**config.mk**
```make
export PLATFORM = ihp-sg13g2
export DESIGN_NAME = multiphase_hr_dpwm
export DESIGN_NICKNAME = d
export VERILOG_FILES = /design/src/rtl/multiphase_hr_dpwm.sv
export SDC_FILE = /design/constraint.sdc
export NUM_CORES = 1
export LEC_CHECK = 0
export ABC_AREA = 1
export BUFFER_PORTS_ARGS = -buffer_cell sg13g2_buf_2
export CAP_MARGIN = 40
export CORE_ASPECT_RATIO = 0.7
export CORE_MARGIN = 25
export CORE_UTILIZATION = 55
export CTS_BUF_LIST = sg13g2_buf_4
export CTS_CLUSTER_SIZE = 6
export DETAILED_ROUTE_END_ITERATION = 16
export HOLD_SLACK_MARGIN = 0.06
export PLACE_DENSITY = 0.75
export SYNTH_ARGS = -nofsm -noshare
export SYNTH_HDL_FRONTEND = slang
export SYNTH_SLANG_ARGS = --single-unit
export TNS_END_PERCENT = 5
```
**constraint.sdc**
```tcl
create_clock -name clk_base -period 3.2 [get_ports clk_base]
set_input_delay 0.64 -clock clk_base [delete_from_list [all_inputs] [get_ports clk_base]]
set_output_delay 0.64 -clock clk_base [all_outputs]
set_load 0.02 [all_outputs]
```
**src/rtl/multiphase_hr_dpwm.sv**
```systemverilog
// Multi-channel phase-shifted high-resolution DPWM: one shared coarse counter,
// per-channel duty/phase, complementary gates with dead time, double-buffered config.
module multiphase_hr_dpwm #(
  parameter int N_CH         = 4,
  parameter int Dc_length    = 13,
  parameter int DE_bits      = 6,
  parameter int Count_length = Dc_length - DE_bits
) (
  input  logic                           clk_base,
  input  logic                           rst,
  input  logic                           en,
  input  logic                           load,
  input  logic [Count_length-1:0]        Period,
  input  logic [N_CH*Count_length-1:0]   Phase,
  input  logic [N_CH*Dc_length-1:0]      H_on,
  input  logic [Dc_length-1:0]           DeadTime,
  output logic [N_CH-1:0]                H_DPWM,
  output logic [N_CH-1:0]                L_DPWM,
  output logic [N_CH*DE_bits-1:0]        H_fine,
  output logic [DE_bits-1:0]             DT_fine,
  output logic [3:0]                     Flags_out
);
  localparam int CW = Count_length;

  logic [CW-1:0]             sh_period, act_period;
  logic [N_CH*CW-1:0]        sh_phase, act_phase;
  logic [N_CH*Dc_length-1:0] sh_hon, act_hon;
  logic [Dc_length-1:0]      sh_dt, act_dt;
  logic                      load_pending, valid, cfg_err, upd_q, start_q;
  logic [CW-1:0]             cnt;
  logic [N_CH-1:0]           h_q, l_q, h_cmp, l_cmp, sat_ch;
  logic                      load_ok, running, wrap, apply;

  always_comb begin
    load_ok = (Period >= CW'(2));
    for (int k = 0; k < N_CH; k++) begin
      if (Phase[k*CW +: CW] >= Period) load_ok = 1'b0;
    end
  end

  assign running = en & valid;
  assign wrap    = (cnt == act_period - CW'(1));
  // When the counter is idle there is no wrap to wait for, so apply at once.
  assign apply   = load_pending & (~running | wrap);

  for (genvar k = 0; k < N_CH; k++) begin : g_ch
    logic [CW:0]   cnt_x, ph_x, p_x, ch;
    logic [CW+1:0] hc, hc_cl, dc, p_w, lo, ch_w;

    assign cnt_x = {1'b0, cnt};
    assign ph_x  = {1'b0, act_phase[k*CW +: CW]};
    assign p_x   = {1'b0, act_period};
    assign ch    = (cnt_x >= ph_x) ? (cnt_x - ph_x) : (cnt_x + p_x - ph_x);

    assign hc    = {2'b00, act_hon[k*Dc_length + DE_bits +: CW]};
    assign dc    = {2'b00, act_dt[Dc_length-1:DE_bits]};
    assign p_w   = {2'b00, act_period};
    assign ch_w  = {1'b0, ch};

    assign sat_ch[k] = (hc >= p_w);
    assign hc_cl     = sat_ch[k] ? p_w : hc;
    assign lo        = hc_cl + dc;

    assign h_cmp[k] = (ch_w < hc_cl);
    assign l_cmp[k] = (ch_w >= lo) && ((ch_w + dc) < p_w);

    assign H_fine[k*DE_bits +: DE_bits] = act_hon[k*Dc_length +: DE_bits];
  end

  always_ff @(posedge clk_base) begin
    if (rst) begin
      sh_period    <= '0;
      sh_phase     <= '0;
      sh_hon       <= '0;
      sh_dt        <= '0;
      act_period   <= '0;
      act_phase    <= '0;
      act_hon      <= '0;
      act_dt       <= '0;
      load_pending <= 1'b0;
      valid        <= 1'b0;
      cfg_err      <= 1'b0;
      upd_q        <= 1'b0;
      start_q      <= 1'b0;
      cnt          <= '0;
      h_q          <= '0;
      l_q          <= '0;
    end else begin
      if (load && load_ok) begin
        sh_period <= Period;
        sh_phase  <= Phase;
        sh_hon    <= H_on;
        sh_dt     <= DeadTime;
      end
      if (load && !load_ok) cfg_err <= 1'b1;
      // Active copy takes the pre-edge shadow, so a coincident load waits a period.
      if (apply) begin
        act_period <= sh_period;
        act_phase  <= sh_phase;
        act_hon    <= sh_hon;
        act_dt     <= sh_dt;
        valid      <= 1'b1;
      end
      load_pending <= (load & load_ok) | (load_pending & ~apply);
      cnt          <= running ? (wrap ? '0 : cnt + CW'(1)) : '0;
      h_q          <= running ? h_cmp : '0;
      l_q          <= running ? l_cmp : '0;
      start_q      <= running && (cnt == '0);
      upd_q        <= apply;
    end
  end

  assign H_DPWM    = h_q;
  assign L_DPWM    = l_q;
  assign DT_fine   = act_dt[DE_bits-1:0];
  assign Flags_out = {cfg_err, valid & (|sat_ch), upd_q, start_q};
endmodule
```
==> metrics.yaml <==
drt:
  wire_per_inst_um: 24.0
  wirelength_mm: 62.6
  drt_iter0_markers: 800
  highest_layer: "Metal5"
  avgViaCountPerCell: 5.69
  drc: 0
  vias: 14900
  wl_metal2_mm: 29.7
  ant_nets: 0
  metal3WireLength_mm: 30.3
  wl_metal4_mm: 2.48
  drt-pass1-iter-count: 5
cts:
  clk_path_buf_depth: 3
  clock_latency_ps: 430
  path_clk_slew_ps: 60
  root_buffer: "buf_4"
  cts_tree: "done"
  htreeDepth: 3
  cts_made_buffers: 48
  ctsResizeCount: 0
  cts_sinks: 220
critical_path:
  critPathSlowestCell: "dfrbpq_1"
  path_cells: "nand2_2, nand3_1, nand2_2, nand2_1, a21o_1, nand2_2, nand2_2, nand2_1, xnor2_1, xnor2_1, o21ai_1, xnor2_1, nand2_2, nand3_1, nand2_2, nand2_1, nand2_2, nand2_1, nand2_1, nor2_1"
  cp_data_required_time_ps: 3500
  cp.depth: 20
  rr_startpoint: "act_period[1]"
  r2r_slack_ps: 330
  critPathBufInv: 0
  cp.arrival_ps: 3170
  path_delay_family: "simple AND/OR/NAND/NOR gates"
  cpPeakStageDelay_ps: 460
  critPathCaptureType: "flop"
  start_kind: "flop"
  cpMostUsedCell: "nand2_2"
  reg2regPathDepth: 20
  critPathMaxFanout: 8
  critPathKind: "flop to flop"
  r2r_end: "L_DPWM[0]"
layout:
  multi_input_area_sq_um: 14200
  fillCellCount: 2904
  nets: 2708
  seq_area_sq_um: 10800
  areaGrowthSynthToFinish_pct: 9.42
  final_layout_size_suffix_gt1_share_pct: 14.9
  antennaDiodeCount: 0
die:
  rows: 50
  ios: 146
  core_sq_um: 51500
  die_h_um: 241
  start_util_pct: 55.9
  die_w_um: 323
  fp.dieArea_sq_um: 78100
  tap_cells: 0
sta:
  worstMarginPinSlew_ps: 551
  period_share_pct: 89.8
  skew_ps: 58.8
  setup-tns-final_ps: 0
  hold_viol_final: 0
  fanout_violations: 0
  maxSlewViolCount: 0
  post-route-min-period_ps: 2870
  holdWs_ps: 288
  rsz0062_at_grt: "no"
  maxSlewHeadroom_pct: 78.0
  max_freq_ghz: 0.348
  setup_violations: 0
global_routing:
  grt_max_degree: 9
  grt.overflow.total: 0
  grt_pass1_wl_mm: 95.4
  grt_pass1_vias: 14600
  antenna_found_initial: 0
  grtUsageTotal_pct: 10.3
logic_synthesis:
  yosys.area_share.simple_pct: 23.8
  postSynthAreaPerCell_sq_um: 12.9
  synth_compound_area_share_pct: 19.8
  synth_cell_type_count: 35
  synth_comb_area_leader: "simple AND/OR/NAND/NOR gates"
  yosys.area.top_type: "dfrbpq_1"
  ys_ff_latch: 220
  netlist.area_leader.share_pct: 37.4
  ys_top_cells_by_area: "dfrbpq_1 (37%), o21ai_1 (9.2%), nand2_1 (8.1%)"
  synth_mux_area_share_pct: 0
  synthMostInstantiatedCell: "nand2_1"
  ys.flop_type: "dfrbpq_1"
  ys.warnings.count: 1
  synth_xor_xnor_area_share_pct: 5.75
  syn-cell-area_sq_um: 28800
  seq_area_frac_synth_pct: 37.4
  synth_common_cells: "nand2_1 (323), o21ai_1 (291), inv_1 (288)"
  postSynthCellCount: 2237
pwr:
  power_leakage_nw: 1380
  comb_power_share_pct: 19.7
  p_switching_w: 0.00155
  swShare_pct: 24.1
  pwr-share-clk_pct: 19.5
  powerDensity_nw_per_um2: 205
  ir_drop_mv: 5.42
  power_frac_seq_pct: 60.8
  p_int_w: 0.00489
placement:
  placement.io_buffers: 145
  hpwlAfterDp_mm: 51.7
  place_congestion: 0.551
hold_path:
  min_delay_worst_endpoint: "act_hon[17]"
  min_path_cells: 2
  min_path_type: "flop to flop"
  hp-start: "act_hon[17]"
flow_run:
  maxCapViolCount: 0
outcome:
  status: "completed"
==> cell families after synthesis <==
| group | Yosys count |
|---|---|
| simple gates | 801 |
| compound gates | 608 |
| buf+inv | 493 |
| flops | 220 |
| xor+xnor | 114 |
| other cells | 1 |
==> stage by stage <==
stage	instance area [sq um]	utilization, %	power (W)	std cells	setup slack (ps)
after floorplan	30400	-	0.00495	2456	1070
after global placement	30700	59.6	0.00516	2552	457
after detailed placement	30700	59.6	0.00521	2552	271
after CTS	31500	61.1	0.00644	2610	272
after global routing	31500	61.1	0.00671	2612	120
final	31500	61.1	0.00645	2612	326
==> layer usage <==
layer | track usage [%] | up-vias
Metal5 | 0 | -
Metal4 | 0.153 | 8
Metal3 | 18.4 | 434
Metal2 | 23.1 | 6584
Metal1 | - | 7830
==> power groups by stage <==
| stage | Sequential [W] | Combinational, W | Clock [W] |
|---|---|---|---|
| after floorplan | 0.00394 | 0.00101 | 0 |
| after global placement | 0.00396 | 0.00120 | 0 |
| after detailed placement | 0.00397 | 0.00124 | 0 |
| after CTS | 0.00392 | 0.00124 | 0.00128 |
| after global routing | 0.00392 | 0.00141 | 0.00139 |
| final | 0.00392 | 0.00127 | 0.00126 |
==> layout by cell type (no fill, tap or decap), types with 13 or more instances in the layout <==
master    instances
nand2_1         323
inv_1           293
o21ai_1         291
a21oi_1         252
dfrbpq_1        220
tiehi           220
buf_2           156
buf_1           130
nand2_2         128
nor2_1          113
nand3_1         113
xnor2_1          92
buf_4            49
nand2b_1         39
a22oi_1          38
xor2_1           22
nor2b_1          21
a21o_1           14
nor3_1           14
nand3b_1         13
==> area by class of cell <==
class	count	area share [%]
Sequential cell	220	34.2
Inverter	305	5.65
Multi-Input combinational cell	1523	45.1
Clock buffer	49	2.26
Timing Repair Buffer	286	7.49
Clock inverter	9	0.190
Tie cell	220	5.07
==> timing repair <==
item	in CTS	in global routing
setup buffers	0	2
hold buffers	0	0
setup endpoints to repair	0	1
==> tightest hold or removal path: stages (launching register included) <==
cell and delay (ps):
dfrbpq_1 180, inv_1 30, a21oi_1 50
==> worst max path at each step <==
stage / startpoint / to
6_report: act_period[1] / L_DPWM[0]
5_1_grt: act_period[1] / L_DPWM[0]
4_1_cts: act_period[1] / L_DPWM[0]
3_5_place_dp: act_period[1] / L_DPWM[0]
3_3_place_gp: act_period[1] / L_DPWM[0]
2_1_floorplan: cnt[0] / L_DPWM[2]
==> state kept, by name, indices dropped and copies added (netlist names) <==
signal and count:
load_pending 1, cnt 7, act_hon 52, sh_period 7, L_DPWM 4, act_period 7, sh_hon 52, H_DPWM 4
cfg_err 1, sh_dt 13, act_phase 28, start_q 1, upd_q 1, act_dt 13, sh_phase 28, valid 1
Power figures use the tool's default switching activity.
